--- src/rtl/pc_fetch_ctrl_32_if.sv ---
// Instruction-memory fetch bus: req/addr from the fetch controller, ack/rdata from imem.
interface pc_fetch_ctrl_32_if;
  logic        imem_req;
  logic [31:0] imem_addr;
  logic        imem_ack;
  logic [31:0] imem_rdata;

  modport master (
    output imem_req,
    output imem_addr,
    input  imem_ack,
    input  imem_rdata
  );

  modport slave (
    input  imem_req,
    input  imem_addr,
    output imem_ack,
    output imem_rdata
  );
endinterface

--- src/rtl/pc_fetch_ctrl_32.sv ---
// PC sequencing and req/ack instruction fetch for the MIPS core.
// Optional retire counter enabled by defining PC_RETIRE_CNT_EN.
module pc_fetch_ctrl_32 #(
  parameter logic [31:0] RESET_VECTOR = 32'h0000_0000,
  parameter logic [31:0] EXC_VECTOR   = 32'h0000_0080,
  parameter int unsigned ACK_TIMEOUT  = 16
) (
  input  logic                      clk,
  input  logic                      rst,
  pc_fetch_ctrl_32_if.master        imem,
  output logic [31:0]               instr,
  output logic                      instr_valid,
  input  logic                      stall,
  input  logic                      branch_taken,
  input  logic [31:0]               branch_off,
  input  logic                      jump,
  input  logic [25:0]               jump_target,
  input  logic                      jr,
  input  logic [31:0]               jr_addr,
  input  logic                      exc,
  output logic [31:0]               pc,
  output logic [31:0]               pc_plus4,
  output logic                      misalign_err,
  output logic                      timeout_err
`ifdef PC_RETIRE_CNT_EN
  ,
  output logic [31:0]               retire_cnt
`endif
);

  localparam int unsigned CntW = (ACK_TIMEOUT > 2) ? $clog2(ACK_TIMEOUT) : 1;
  localparam logic [CntW-1:0] CntLast = CntW'(ACK_TIMEOUT - 1);

  typedef enum logic [1:0] {StIdle, StFetch, StExec} state_e;

  state_e          state_q, state_d;
  logic [31:0]     pc_q, pc_d;
  logic [31:0]     instr_q, instr_d;
  logic [CntW-1:0] cnt_q, cnt_d;
  logic            mis_q, mis_d;
  logic            to_q, to_d;
  logic [31:0]     sel_pc;
  logic [31:0]     next_pc;
  logic            sel_misaligned;
`ifdef PC_RETIRE_CNT_EN
  logic [31:0]     ret_q, ret_d;
`endif

  assign pc_plus4 = pc_q + 32'd4;

  // Redirect priority: exc > jr > jump > branch > sequential.
  always_comb begin
    sel_pc = pc_plus4;
    if (exc) begin
      sel_pc = EXC_VECTOR;
    end else if (jr) begin
      sel_pc = jr_addr;
    end else if (jump) begin
      sel_pc = {pc_plus4[31:28], jump_target, 2'b00};
    end else if (branch_taken) begin
      sel_pc = pc_plus4 + (branch_off << 2);
    end
  end

  assign sel_misaligned = |sel_pc[1:0];
  assign next_pc        = sel_misaligned ? EXC_VECTOR : sel_pc;

  always_comb begin
    state_d = state_q;
    pc_d    = pc_q;
    instr_d = instr_q;
    cnt_d   = cnt_q;
    mis_d   = mis_q;
    to_d    = to_q;
`ifdef PC_RETIRE_CNT_EN
    ret_d   = ret_q;
`endif
    case (state_q)
      StIdle: begin
        state_d = StFetch;
      end
      StFetch: begin
        // An ack in the last allowed cycle still beats the timeout.
        if (imem.imem_ack) begin
          instr_d = imem.imem_rdata;
          cnt_d   = '0;
          state_d = StExec;
        end else if (cnt_q == CntLast) begin
          pc_d    = EXC_VECTOR;
          to_d    = 1'b1;
          cnt_d   = '0;
          state_d = StIdle;
        end else begin
          cnt_d = cnt_q + 1'b1;
        end
      end
      StExec: begin
        if (!stall) begin
          pc_d    = next_pc;
          state_d = StFetch;
          if (sel_misaligned) begin
            mis_d = 1'b1;
          end
`ifdef PC_RETIRE_CNT_EN
          ret_d = ret_q + 32'd1;
`endif
        end
      end
      default: begin
        state_d = StIdle;
      end
    endcase
  end

  always_ff @(posedge clk or posedge rst) begin
    if (rst) begin
      state_q <= StIdle;
      pc_q    <= RESET_VECTOR;
      instr_q <= '0;
      cnt_q   <= '0;
      mis_q   <= 1'b0;
      to_q    <= 1'b0;
`ifdef PC_RETIRE_CNT_EN
      ret_q   <= '0;
`endif
    end else begin
      state_q <= state_d;
      pc_q    <= pc_d;
      instr_q <= instr_d;
      cnt_q   <= cnt_d;
      mis_q   <= mis_d;
      to_q    <= to_d;
`ifdef PC_RETIRE_CNT_EN
      ret_q   <= ret_d;
`endif
    end
  end

  assign imem.imem_req  = (state_q == StFetch);
  assign imem.imem_addr = pc_q;
  assign instr          = instr_q;
  assign instr_valid    = (state_q == StExec);
  assign pc             = pc_q;
  assign misalign_err   = mis_q;
  assign timeout_err    = to_q;
`ifdef PC_RETIRE_CNT_EN
  assign retire_cnt     = ret_q;
`endif

endmodule

--- src/flat_wrapper.sv ---
// flat-port wrapper written by rule: the top's interface ports become plain ports
module pc_fetch_ctrl_32_flat 
#(
  parameter logic [31:0] RESET_VECTOR = 32'h0000_0000,
  parameter logic [31:0] EXC_VECTOR   = 32'h0000_0080,
  parameter int unsigned ACK_TIMEOUT  = 16
)
  (clk, rst, instr, instr_valid, stall, branch_taken, branch_off, jump, jump_target, jr, jr_addr, exc, pc, pc_plus4, misalign_err, timeout_err, imem_imem_req, imem_imem_addr, imem_imem_ack, imem_imem_rdata);
  pc_fetch_ctrl_32_if imem_i ();
  input  logic clk;
  input  logic rst;
  output logic [31:0] instr;
  output logic instr_valid;
  input  logic stall;
  input  logic branch_taken;
  input  logic [31:0] branch_off;
  input  logic jump;
  input  logic [25:0] jump_target;
  input  logic jr;
  input  logic [31:0] jr_addr;
  input  logic exc;
  output logic [31:0] pc;
  output logic [31:0] pc_plus4;
  output logic misalign_err;
  output logic timeout_err;
  output wire logic [$bits(imem_i.imem_req)-1:0] imem_imem_req;
  output wire logic [$bits(imem_i.imem_addr)-1:0] imem_imem_addr;
  input wire logic [$bits(imem_i.imem_ack)-1:0] imem_imem_ack;
  input wire logic [$bits(imem_i.imem_rdata)-1:0] imem_imem_rdata;
  assign imem_imem_req = imem_i.imem_req;
  assign imem_imem_addr = imem_i.imem_addr;
  assign imem_i.imem_ack = imem_imem_ack;
  assign imem_i.imem_rdata = imem_imem_rdata;
  pc_fetch_ctrl_32 #(.RESET_VECTOR(RESET_VECTOR), .EXC_VECTOR(EXC_VECTOR), .ACK_TIMEOUT(ACK_TIMEOUT)) u_core (.clk(clk), .rst(rst), .imem(imem_i), .instr(instr), .instr_valid(instr_valid), .stall(stall), .branch_taken(branch_taken), .branch_off(branch_off), .jump(jump), .jump_target(jump_target), .jr(jr), .jr_addr(jr_addr), .exc(exc), .pc(pc), .pc_plus4(pc_plus4), .misalign_err(misalign_err), .timeout_err(timeout_err));
endmodule
--- config.mk ---
export PLATFORM = asap7
export DESIGN_NAME = pc_fetch_ctrl_32_flat
export DESIGN_NICKNAME = d
export VERILOG_FILES = /design/src/rtl/pc_fetch_ctrl_32_if.sv /design/src/rtl/pc_fetch_ctrl_32.sv /design/src/flat_wrapper.sv
export SDC_FILE = /design/constraint.sdc
export NUM_CORES = 1
export LEC_CHECK = 0
export ABC_CLOCK_PERIOD_IN_PS = 400
export BUFFER_PORTS_ARGS = -buffer_cell BUFx3_ASAP7_75t_R
export CORE_MARGIN = 1.5
export CORE_UTILIZATION = 40
export CORNER = BC
export CTS_BUF_LIST = BUFx16f_ASAP7_75t_R
export DETAILED_ROUTE_END_ITERATION = 16
export PLACE_DENSITY = 0.67
export SETUP_SLACK_MARGIN = 15.0
export SLEW_MARGIN = 40
export SYNTH_ARGS = -nofsm -noshare
export SYNTH_HDL_FRONTEND = slang
export SYNTH_SLANG_ARGS = --single-unit
--- constraint.sdc ---
# times in ps, capacitances in fF
create_clock -name clk -period 400 [get_ports clk]
set_clock_uncertainty 10 [all_clocks]
set_input_delay 60 -clock clk [delete_from_list [all_inputs] [get_ports clk]]
set_output_delay 60 -clock clk [all_outputs]
set_load 10 [all_outputs]
--- asap7_excerpts/config.mk ---
# Some lines of asap7/config.mk
# A value set with ?= is a default, which the design's own settings replace.
export DONT_USE_CELLS          = *x1p*_ASAP7* *xp*_ASAP7*
export DONT_USE_CELLS          += SDF* ICG*
export MIN_ROUTING_LAYER       ?= M2
export MIN_CLK_ROUTING_LAYER   ?= M4
export MAX_ROUTING_LAYER       ?= M7
--- asap7_excerpts/tech.lef ---
# Some lines of asap7/lef/asap7_tech_1x_201209.lef
LAYER M2
  TYPE ROUTING ;
  DIRECTION HORIZONTAL ;
  WIDTH 0.018 ;
  PITCH 0.045 0.036 ;
END M2
LAYER M3
  TYPE ROUTING ;
  DIRECTION VERTICAL ;
  PITCH 0.036 ;
  WIDTH 0.018 ;
END M3
LAYER M4
  TYPE ROUTING ;
  DIRECTION HORIZONTAL ;
  PITCH 0.048 ;
  WIDTH 0.024 ;
END M4
LAYER M5
  TYPE ROUTING ;
  DIRECTION VERTICAL ;
  PITCH 0.048 ;
  WIDTH 0.024 ;
END M5
LAYER M6
  TYPE ROUTING ;
  DIRECTION HORIZONTAL ;
  PITCH 0.064 ;
  WIDTH 0.032 ;
END M6
LAYER M7
  TYPE ROUTING ;
  DIRECTION VERTICAL ;
  PITCH 0.064 ;
  WIDTH 0.032 ;
  TYPE ROUTING ;
  DIRECTION VERTICAL ;
END M7
# Some lines of asap7/lef/asap7sc7p5t_28_R_1x_220121a.lef
SITE asap7sc7p5t
  CLASS CORE ;
  SIZE 0.054 BY 0.270 ;
END asap7sc7p5t
--- asap7_excerpts/setRC.tcl ---
# Some lines of asap7/setRC.tcl
# Resistance in kohm and capacitance in fF, per um of wire. Final timing uses extracted values instead.
set_layer_rc -layer M2 -resistance 4.62311E-02 -capacitance 1.84542E-01
set_layer_rc -layer M3 -resistance 3.63251E-02 -capacitance 1.53955E-01
set_layer_rc -layer M4 -resistance 2.03083E-02 -capacitance 1.89434E-01
set_layer_rc -layer M5 -resistance 1.93005E-02 -capacitance 1.71593E-01
set_layer_rc -layer M6 -resistance 1.18619E-02 -capacitance 1.76146E-01
set_layer_rc -layer M7 -resistance 1.25311E-02 -capacitance 1.47030E-01
set_wire_rc -signal -resistance 3.23151E-02 -capacitance 1.73323E-01
set_wire_rc -clock -resistance 5.13971E-02 -capacitance 1.44549E-01
--- asap7_excerpts/cells.lib ---
/* An excerpt, not the whole library; the values are those that the flow read. It holds, for a
   selection of cell families, the type with the most instances after synthesis. Some cells of the
   worst setup path after layout are included. Some of that path's arcs have their delay table, with
   only the index points near the path's slews and loads. The other tables are samples, cut to their
   first index points. Units and nominal conditions, the same in each file, are given once.
   Everything else is left out. */
/* asap7/lib/NLDM/asap7sc7p5t_AO_RVT_FF_nldm_211120.lib.gz */
library (asap7sc7p5t_AO_RVT_FF_nldm_211120) {
  delay_model : table_lookup;
  capacitive_load_unit (1,ff);
  leakage_power_unit : "1pW";
  time_unit : "1ps";
  voltage_unit : "1V";
  nom_temperature : 0;
  nom_voltage : 0.77;
  operating_conditions (PVT_0P77V_0C) {
    process : 1;
    temperature : 0;
    voltage : 0.77;
  }
  power_lut_template (power_template_7x7_x1) {
    variable_1 : input_transition_time;
    variable_2 : total_output_net_capacitance;
  }
  cell (AO21x1_ASAP7_75t_R) {
    area : 0.08748;
    leakage_power () {
      value : 82.0151;
    }
    pin (Y) {
      direction : output;
      function : "(A1 * A2) + (B)";
      internal_power () {
        related_pin : "B";
        when : "(!A1 * !A2)";
        rise_power (power_template_7x7_x1) {
          index_1 ("5, 10");
          index_2 ("0.72, 1.44");
          values ( \
            "0.124563, 0.130423", \
            "0.118582, 0.123404" \
          );
        }
      }
    }
    pin (A1) {
      direction : input;
      capacitance : 0.620008;
    }
    pin (A2) {
      direction : input;
      capacitance : 0.634173;
    }
    pin (B) {
      direction : input;
      capacitance : 0.634463;
    }
  }
}
/* asap7/lib/NLDM/asap7sc7p5t_INVBUF_RVT_FF_nldm_220122.lib.gz */
library (asap7sc7p5t_INVBUF_RVT_FF_nldm_211120) {
  lu_table_template (delay_template_7x7_x1) {
    variable_1 : input_net_transition;
    variable_2 : total_output_net_capacitance;
  }
  cell (BUFx2_ASAP7_75t_R) {
    area : 0.0729;
    leakage_power () {
      value : 86.9786;
    }
    pin (Y) {
      direction : output;
      function : "A";
    }
    pin (A) {
      direction : input;
      capacitance : 0.577042;
    }
  }
  cell (BUFx3_ASAP7_75t_R) {
    area : 0.08748;
    pin (Y) {
      direction : output;
      function : "A";
      timing () {
        related_pin : "A";
        timing_sense : positive_unate;
        timing_type : combinational;
        cell_fall (delay_template_7x7_x1) {
          index_1 ("10, 20, 40, 80");
          index_2 ("1.44, 2.88");
          values ( \
            "13.7892, 15.4008", \
            "16.8735, 18.4813", \
            "21.4569, 23.1935", \
            "27.9178, 29.7985" \
          );
        }
      }
    }
    pin (A) {
      direction : input;
      capacitance : 0.693513;
    }
  }
  cell (INVx1_ASAP7_75t_R) {
    area : 0.04374;
    leakage_power () {
      value : 32.6162;
    }
    pin (Y) {
      direction : output;
      function : "!A";
    }
    pin (A) {
      direction : input;
      capacitance : 0.683716;
    }
  }
}
/* asap7/lib/NLDM/asap7sc7p5t_OA_RVT_FF_nldm_211120.lib.gz */
library (asap7sc7p5t_OA_RVT_FF_nldm_211120) {
  lu_table_template (delay_template_7x7_x1) {
    variable_1 : input_net_transition;
    variable_2 : total_output_net_capacitance;
  }
  cell (OAI21x1_ASAP7_75t_R) {
    area : 0.11664;
    pin (Y) {
      direction : output;
      function : "(!A1 * !A2) + (!B)";
      timing () {
        related_pin : "A2";
        timing_sense : negative_unate;
        timing_type : combinational;
        cell_fall (delay_template_7x7_x1) {
          index_1 ("5, 10");
          index_2 ("0.72, 1.44, 2.88");
          values ( \
            "6.1407, 7.62529, 10.5357", \
            "7.03989, 8.62288, 11.5487" \
          );
        }
      }
    }
    pin (A1) {
      direction : input;
      capacitance : 1.23921;
    }
    pin (A2) {
      direction : input;
      capacitance : 1.07892;
    }
    pin (B) {
      direction : input;
      capacitance : 1.37889;
    }
  }
}
/* asap7/lib/NLDM/asap7sc7p5t_SIMPLE_RVT_FF_nldm_211120.lib.gz */
library (asap7sc7p5t_SIMPLE_RVT_FF_nldm_250407) {
  lu_table_template (delay_template_7x7) {
    variable_1 : input_net_transition;
    variable_2 : total_output_net_capacitance;
  }
  cell (OR2x2_ASAP7_75t_R) {
    area : 0.08748;
    pin (Y) {
      direction : output;
      function : "(A) + (B)";
      timing () {
        related_pin : "A";
        timing_sense : positive_unate;
        timing_type : combinational;
        cell_fall (delay_template_7x7) {
          index_1 ("5, 10, 20");
          index_2 ("1.44, 2.88, 5.76");
          values ( \
            "16.6202, 19.0773, 23.1727", \
            "17.8061, 20.2612, 24.362", \
            "20.041, 22.4971, 26.5933" \
          );
        }
      }
    }
    pin (A) {
      direction : input;
      capacitance : 0.574119;
    }
    pin (B) {
      direction : input;
      capacitance : 0.572042;
    }
  }
  cell (XNOR2x2_ASAP7_75t_R) {
    area : 0.16038;
    pin (Y) {
      direction : output;
      function : "(A * B) + (!A * !B)";
      timing () {
        related_pin : "B";
        timing_sense : non_unate;
        timing_type : combinational;
        cell_rise (delay_template_7x7) {
          index_1 ("5, 10");
          index_2 ("1.44, 2.88");
          values ( \
            "20.2804, 22.5535", \
            "21.748, 24.0141" \
          );
        }
      }
    }
    pin (A) {
      direction : input;
      capacitance : 1.08224;
    }
    pin (B) {
      direction : input;
      capacitance : 1.01434;
    }
  }
}
-- Word-level counts from Yosys, hierarchy flattened
Index checks and enable logic that the tools add are counted.
- register bits: 72
- input port bits: 130
- output and inout bits: 132
- logic and storage cells: 41
- add/subtract/negate cells: 3
- eq/ne operators: 7
- multiplexer cells: 15
- bitwise operators: 2
- reduce and logical (&&, ||, !) cells: 8
- operators with widths (kind ; number):
    32-bit two-way mux ; 8
    32-bit one-hot mux with 2 select lines ; 1
    32-bit by 3-bit adder with 32-bit output, second input constant ; 1
    32-bit adder ; 1
    4-bit two-way mux ; 2
    2-bit two-way mux ; 3
    2-bit one-hot mux with 3 select lines ; 1
    3-bit AND reduction ; 2
    4-bit by 1-bit adder with 4-bit output, second input constant ; 1
    4-bit equality test, second input constant ; 1
    2-bit inequality test, second input constant ; 2
    2-bit AND reduction ; 2
    4-bit AND reduction ; 1
    3-bit by 1-bit inequality test with 1-bit output, second input constant ; 1
    2-bit by 1-bit equality test with 1-bit output, second input constant ; 1
    2-bit equality test, second input constant ; 1
    2-bit zero test ; 1
    2-bit by 1-bit inequality test with 1-bit output, second input constant ; 1
    1-bit inverter ; 2
    2-bit nonzero test ; 1
    2-bit OR reduction ; 1

-- Logic depth before layout (Yosys ltp)
- depth after elaboration: 10
- gate-level depth with buffers: 16
- mapped depth without buffers: 15

-- Worst setup path after synthesis
No wires, ideal clock.
- path kind: register to register
- start point: reg u_core.pc_q[2] (netlist: u_core.imem.imem_addr[2])
- end point: reg u_core.pc_q[31] (netlist: u_core.imem.imem_addr[31])
- setup time: 14.7 ps
- data arrival time: 450.4 ps
- data required time: 375.3 ps
- slack: -75.0 ps
- stages on the path, launching flop included: 17
- path buffers: 1
- clock period less this slack: 475.0 ps
- cells stage by stage: DFFASRHQNx1 BUFx4f XOR2x2 INVx1 FAx1 FAx1 AO221x1 OA221x2 AOI221x1 OA31x2 AO31x2 AO221x1 AND3x2 OR2x2 AO221x1 OA21x2 OR3x1
- cells in the longest elaborated chain, start to end: 9
- ends and longest elaborated chain (element ; RTL line ; RTL):
    start, declared ; pc_fetch_ctrl_32.sv:37 ; logic [31:0] pc_q, pc_d;
    start signal, assigned ; pc_fetch_ctrl_32.sv:128 ; pc_q <= pc_d;
    32-bit by 3-bit adder with 32-bit output ; pc_fetch_ctrl_32.sv:49 ; assign pc_plus4 = pc_q + 32'd4;
    named net pc_plus4[3] ; flat_wrapper.sv:23 ; output logic [31:0] pc_plus4;
    32-bit adder ; pc_fetch_ctrl_32.sv:61 ; sel_pc = pc_plus4 + (branch_off << 2);
    32-bit two-way mux ; pc_fetch_ctrl_32.sv:60 ; end else if (branch_taken) begin
    32-bit two-way mux ; pc_fetch_ctrl_32.sv:58 ; end else if (jump) begin
    32-bit two-way mux ; pc_fetch_ctrl_32.sv:56 ; end else if (jr) begin
    32-bit two-way mux ; pc_fetch_ctrl_32.sv:54 ; if (exc) begin
    32-bit two-way mux ; pc_fetch_ctrl_32.sv:66 ; assign next_pc = sel_misaligned ? EXC_VECTOR : sel_pc;
    32-bit two-way mux ; pc_fetch_ctrl_32.sv:98 ; if (!stall) begin
    32-bit one-hot mux with 2 select lines ; pc_fetch_ctrl_32.sv:78 ; case (state_q)
The timed path passes the listed nets, and every way through them passes these cells. The select of a mux whose other input is x is not followed.
A chain may end at the register's enable or synchronous reset.

-- Worst setup path after layout
- start point: reg u_core.pc_q[2] (netlist: u_core.imem.imem_addr[2])
- end point: reg u_core.pc_q[19] (netlist: u_core.imem.imem_addr[19])
- cells in the longest elaborated chain, start to end: 9
- ends and longest elaborated chain (element ; RTL line):
    32-bit by 3-bit adder with 32-bit output (*) ; pc_fetch_ctrl_32.sv:49
    32-bit adder ; pc_fetch_ctrl_32.sv:61
    32-bit two-way mux (*) ; pc_fetch_ctrl_32.sv:60
    32-bit two-way mux (*) ; pc_fetch_ctrl_32.sv:58
    32-bit two-way mux (*) ; pc_fetch_ctrl_32.sv:56
    32-bit two-way mux (*) ; pc_fetch_ctrl_32.sv:54
    32-bit two-way mux (*) ; pc_fetch_ctrl_32.sv:66
    32-bit two-way mux (*) ; pc_fetch_ctrl_32.sv:98
    32-bit one-hot mux with 2 select lines (*) ; pc_fetch_ctrl_32.sv:78
Mark *: on every way between the ends. The rest lies on a longest branch, timed or not. The select of a mux whose other input is x is not followed.

-- Cells and area after synthesis, for the excerpt's cell types
- cells by type (library cell ; number ; area (sq um)):
    INVx1 ; 106 ; 4.636
    AO21x1 ; 98 ; 8.573
    BUFx2 ; 97 ; 7.071
    XNOR2x2 ; 65 ; 10.425
    OR2x2 ; 25 ; 2.187
    OAI21x1 ; 17 ; 1.983
    BUFx3 ; 4 ; 0.350
    other types (42) ; 645 ; 90.760
    total ; 1057 ; 125.986

-- Worst setup path after layout, arc by arc
With extracted wires. A load is pins plus wire; the timer also models wire resistance, so a delay can differ from the table's value at that load.
- path kind: register to register
- clock arrival at the launching flip-flop: 38.0 ps
- arcs (library cell ; pins ; edge in and out ; wire delay to the input (ps) ; slew at the input (ps) ; fanout ; output load (fF) ; cell delay (ps) ; output arrival (ps)):
    DFFASRHQNx1 ; CLK to QN ; rise to fall ; 0.0 ; 9.4 ; 3 ; 2.93 ; 48.1 ; 86.1
    BUFx3 ; A to Y ; fall to fall ; 0.4 ; 27.5 ; 2 ; 1.55 ; 18.7 ; 105.1
    OR5x2 ; C to Y ; fall to fall ; 0.2 ; 6.8 ; 5 ; 5.83 ; 46.2 ; 151.5
    OR5x1 ; C to Y ; fall to fall ; 1.2 ; 27.0 ; 1 ; 1.52 ; 37.0 ; 189.7
    BUFx6f ; A to Y ; fall to fall ; 0.1 ; 15.9 ; 11 ; 10.95 ; 17.6 ; 207.5
    OR2x2 ; A to Y ; fall to fall ; 3.6 ; 18.1 ; 3 ; 2.03 ; 20.6 ; 231.6
    AO33x2 ; A1 to Y ; fall to fall ; 0.1 ; 9.7 ; 2 ; 1.92 ; 29.8 ; 261.6
    AO32x1 ; B1 to Y ; fall to fall ; 0.4 ; 12.7 ; 1 ; 1.12 ; 23.9 ; 285.8
    AO31x2 ; B to Y ; fall to fall ; 0.1 ; 10.6 ; 3 ; 2.07 ; 17.1 ; 303.0
    AO221x1 ; B1 to Y ; fall to fall ; 0.2 ; 8.6 ; 3 ; 2.51 ; 25.4 ; 328.6
    BUFx3 ; A to Y ; fall to fall ; 0.2 ; 18.0 ; 1 ; 1.06 ; 15.8 ; 344.6
    XNOR2x2 ; B to Y ; fall to rise ; 0.1 ; 5.5 ; 1 ; 1.18 ; 20.0 ; 364.7
    OAI21x1 ; A2 to Y ; rise to fall ; 0.1 ; 8.0 ; 1 ; 0.64 ; 6.5 ; 371.3
    OA211x2 ; A2 to Y ; fall to fall ; 0.0 ; 18.4 ; 1 ; 0.99 ; 25.3 ; 396.6
    AO21x1 ; B to Y ; fall to fall ; 0.1 ; 12.6 ; 1 ; 0.50 ; 16.0 ; 412.7
    AO22x1 ; B1 to Y ; fall to fall ; 0.0 ; 7.6 ; 1 ; 0.81 ; 18.9 ; 431.7
- data arrival time: 431.7 ps
- data required time: 423.1 ps
- slack: -8.7 ps

==> results.txt <==
Status: finished with violations
Failing checks: setup timing
Setup-failing EPs final: 10
First-pass GRT wire length: 5690 um
Clock transition at path regs: 11 ps
Standard-cell rows: 65
H-Tree Depth: 3
Fill cells: 1707
Arrival time worst endpoint: 432 ps
Placed cell area: 156 um2
Fraction of layout cells with a size suffix above 1: 49.8%
Number of global-route vias before repair: 10294
Clock Tree Buf Depth: 2
Tmin final: 409 ps
Pre-CTS WS: -8.97 ps
Die height: 20.7 um
Mapped Cells: 1057
Dpl hpwl: 3020 um
Antenna cells: 0
Gpl congestion: 0.598
CP max stage cell: DFFASRHQNx1
Via/cell ratio: 7.52
Crit Path Category: flop to flop
Async S/R FF share, synth: 100%
Nets: 1544
CP delay by family, top: compound AO/OA/AOI/OAI gates
CP required: 423 ps
Finished Cell Area: 163 um2
Grt ovf: 0
Inst Count DP: 1507
Skew-Pair Late Insertion Delay: 39 ps
Commonest cells after routing, fill and taps aside: 364 x BUFx3, 103 x INVx1, 96 x AO21x1
Area delta synth->final: 29.7%
Max Freq: 2450 MHz
Slew @ Worst Pin: 168 ps
HP Class: input port to flop
Routed WL per cell: 2.50 um
Primary FF master, synth: DFFASRHQNx1
RSZ-0062 raised after global routing: true
Gr usage total: 10.4%
Slew Limit Headroom: 47.5%
Pin count of the biggest net entering global routing: 71
Die area: 430 um2
Netlist cell types: 49
Total wire length: 3860 um
# clock sinks: 70
ANT nets after route: 0
Commonest non-fill, non-tap cell in the layout: BUFx3
Maxcap violations: 0
Worst hold slack: 23.6 ps
Seq cells post-synth: 70
Worst setup EP type: flop
Period utilisation layout: 102%
Sequential fraction of the synthesis area: 21.1%
Worst-path fanout max: 11
Endpoints failing hold: 0
Synthesized area: 126 um2
Port Buf Inserts: 253
Post-route setup slack: -8.65 ps
Worst vdd ir: 4.62 mV
Leakage Power: 116 nW
Final instance count without filler cells: 1547
Detailed Route Iter0 Violations: 271
Via count: 11628
Core Footprint: 311 um2
Slew Limit Fails: 0
Ys Warns: 1
Crit start category: flop
DRC viols: 0
Ports: 262
Post-Route Setup TNS: -50.0 ps
Cell Chain, Critical Path: BUFx3 > OR5x2 > OR5x1 > BUFx6f > OR2x2 > AO33x2 > AO32x1 > AO31x2 > AO221x1 > BUFx3 > XNOR2x2 > OAI21x1 > OA211x2 > AO21x1 > AO22x1
Initial Util: 40.5%
Cts bufs inserted: 9
Most numerous cell on the critical path: BUFx3
Slowest Stage Delay on Critical Path: 48 ps
Clock Tree Root: BUFx16f
P per Cell Area: 13300 nW/um2
TritonCTS clock tree: done
Die Wd: 20.7 um
Post-Syn Area per Cell: 0.119 um2
Drt pass-1 iters: 4
Critical path buffer and inverter count: 3
path summary, 6_finish.rpt:
check	startpoint	to	slack (ps)	depth (start not counted)
setup / recovery	u_core.imem.imem_addr[2]$_DFFE_PP0P_	u_core.imem.imem_addr[19]$_DFFE_PP0P_	-9	15
hold / removal	imem_imem_rdata[12]	u_core.instr[12]$_DFFE_PP0P_	24	2
setup reg to reg	u_core.imem.imem_addr[2]$_DFFE_PP0P_	u_core.imem.imem_addr[19]$_DFFE_PP0P_	-9	15
hold reg to reg	u_core.misalign_err$_DFFE_PP0P_	u_core.misalign_err$_DFFE_PP0P_	27	1
max in group asynchronous	rst	u_core.imem.imem_addr[13]$_DFFE_PP0P_	295	2
min in group asynchronous	rst	u_core.instr[29]$_DFFE_PP0P_	45	2
power breakdown:
group / switching (mW) / total [mW] / internal (mW)
combinational: 0.814 / 1.38 / 0.562
sequential: 0.0730 / 0.428 / 0.355
clock: 0.149 / 0.368 / 0.219
per-layer routing:
| layer | GRT usage [%] | wire, um | part of all wire, % |
|---|---|---|---|
| M7 | 0 | 0 | 0 |
| M6 | 0 | 0 | 0 |
| M5 | 2.98 | 185 | 4.8 |
| M4 | 3.52 | 438 | 11 |
| M3 | 21.6 | 1880 | 49 |
| M2 | 22.2 | 1360 | 35 |
Yosys cell counts, drive strengths merged (17+ instances only):
| master | instances | share of area, % |
|---|---|---|
| OAI21 | 17 | 1.6 |
| OR4 | 17 | 1.4 |
| BUF | 106 | 6.4 |
| NOR2 | 20 | 1.4 |
| DFFASRHQN | 70 | 21 |
| AO21 | 98 | 6.8 |
| INV | 107 | 3.7 |
| OR2 | 26 | 1.9 |
| OA21 | 68 | 5.5 |
| OA211 | 32 | 3.0 |
| AND4 | 27 | 2.2 |
| AO32 | 22 | 2.0 |
| NAND2 | 93 | 6.5 |
| OR3 | 46 | 3.2 |
| XNOR2 | 70 | 9.0 |
| AND2 | 54 | 3.8 |
| AND3 | 42 | 2.9 |
worst reg2reg max path, delay by kind of cell (launching register included):
kind            cells  stage delay [ps]
compound gates      8              164
xor+xnor            1               20
buf+inv             3               53
flops               1               48
simple gates        3              109
state kept, by name (all words and copies together), names as in the netlist:
name and count:
u_core.state_q 2, u_core.timeout_err 1, u_core.imem.imem_addr 30, u_core.misalign_err 1, u_core.cnt_q 4, u_core.instr 32
cells by family (layout without fill, tap and decap cells):
group	count (synthesis)	after routing	synth area share, %
AND/OR/NAND/NOR	353	354	26.4
AO/OA/AOI/OAI	327	327	30.8
buffers and inverters	213	498	10.1
XOR/XNOR	80	80	10.2
flip-flops	70	70	21.1
adder cells (fa/ha/maj)	12	12	1.37
other	2	76	0.0694
per-stage QoR:
stage / util, % / total power [mW]
final: 52.6 / 2.17
after global routing: 52.6 / 2.23
after CTS: 52.3 / 2.17
after detailed placement: 50.2 / 1.79
after global placement: 50.2 / 1.78
after floorplan: - / 1.49
layout make-up:
type | instances | area, um2 | share of cell area [%]
tap | 130 | 3.79 | 2.32
sequential | 70 | 26.5 | 16.2
clock inverter | 7 | 1.59 | 0.973
inverter | 107 | 4.77 | 2.92
clock buffer | 9 | 2.89 | 1.77
multi-input combinational | 773 | 87.0 | 53.3
tie | 76 | 3.32 | 2.03
timing repair buffer | 375 | 33.4 | 20.5
timing repair:
action,CTS,global route
pin swaps,25,26
gates resized for setup,8,11
hold buffers,0,0
setup buffers,17,6
cloned,1,0
endpoints found under the setup margin,18,21
Note: power is estimated with default switching activity, not from simulation.
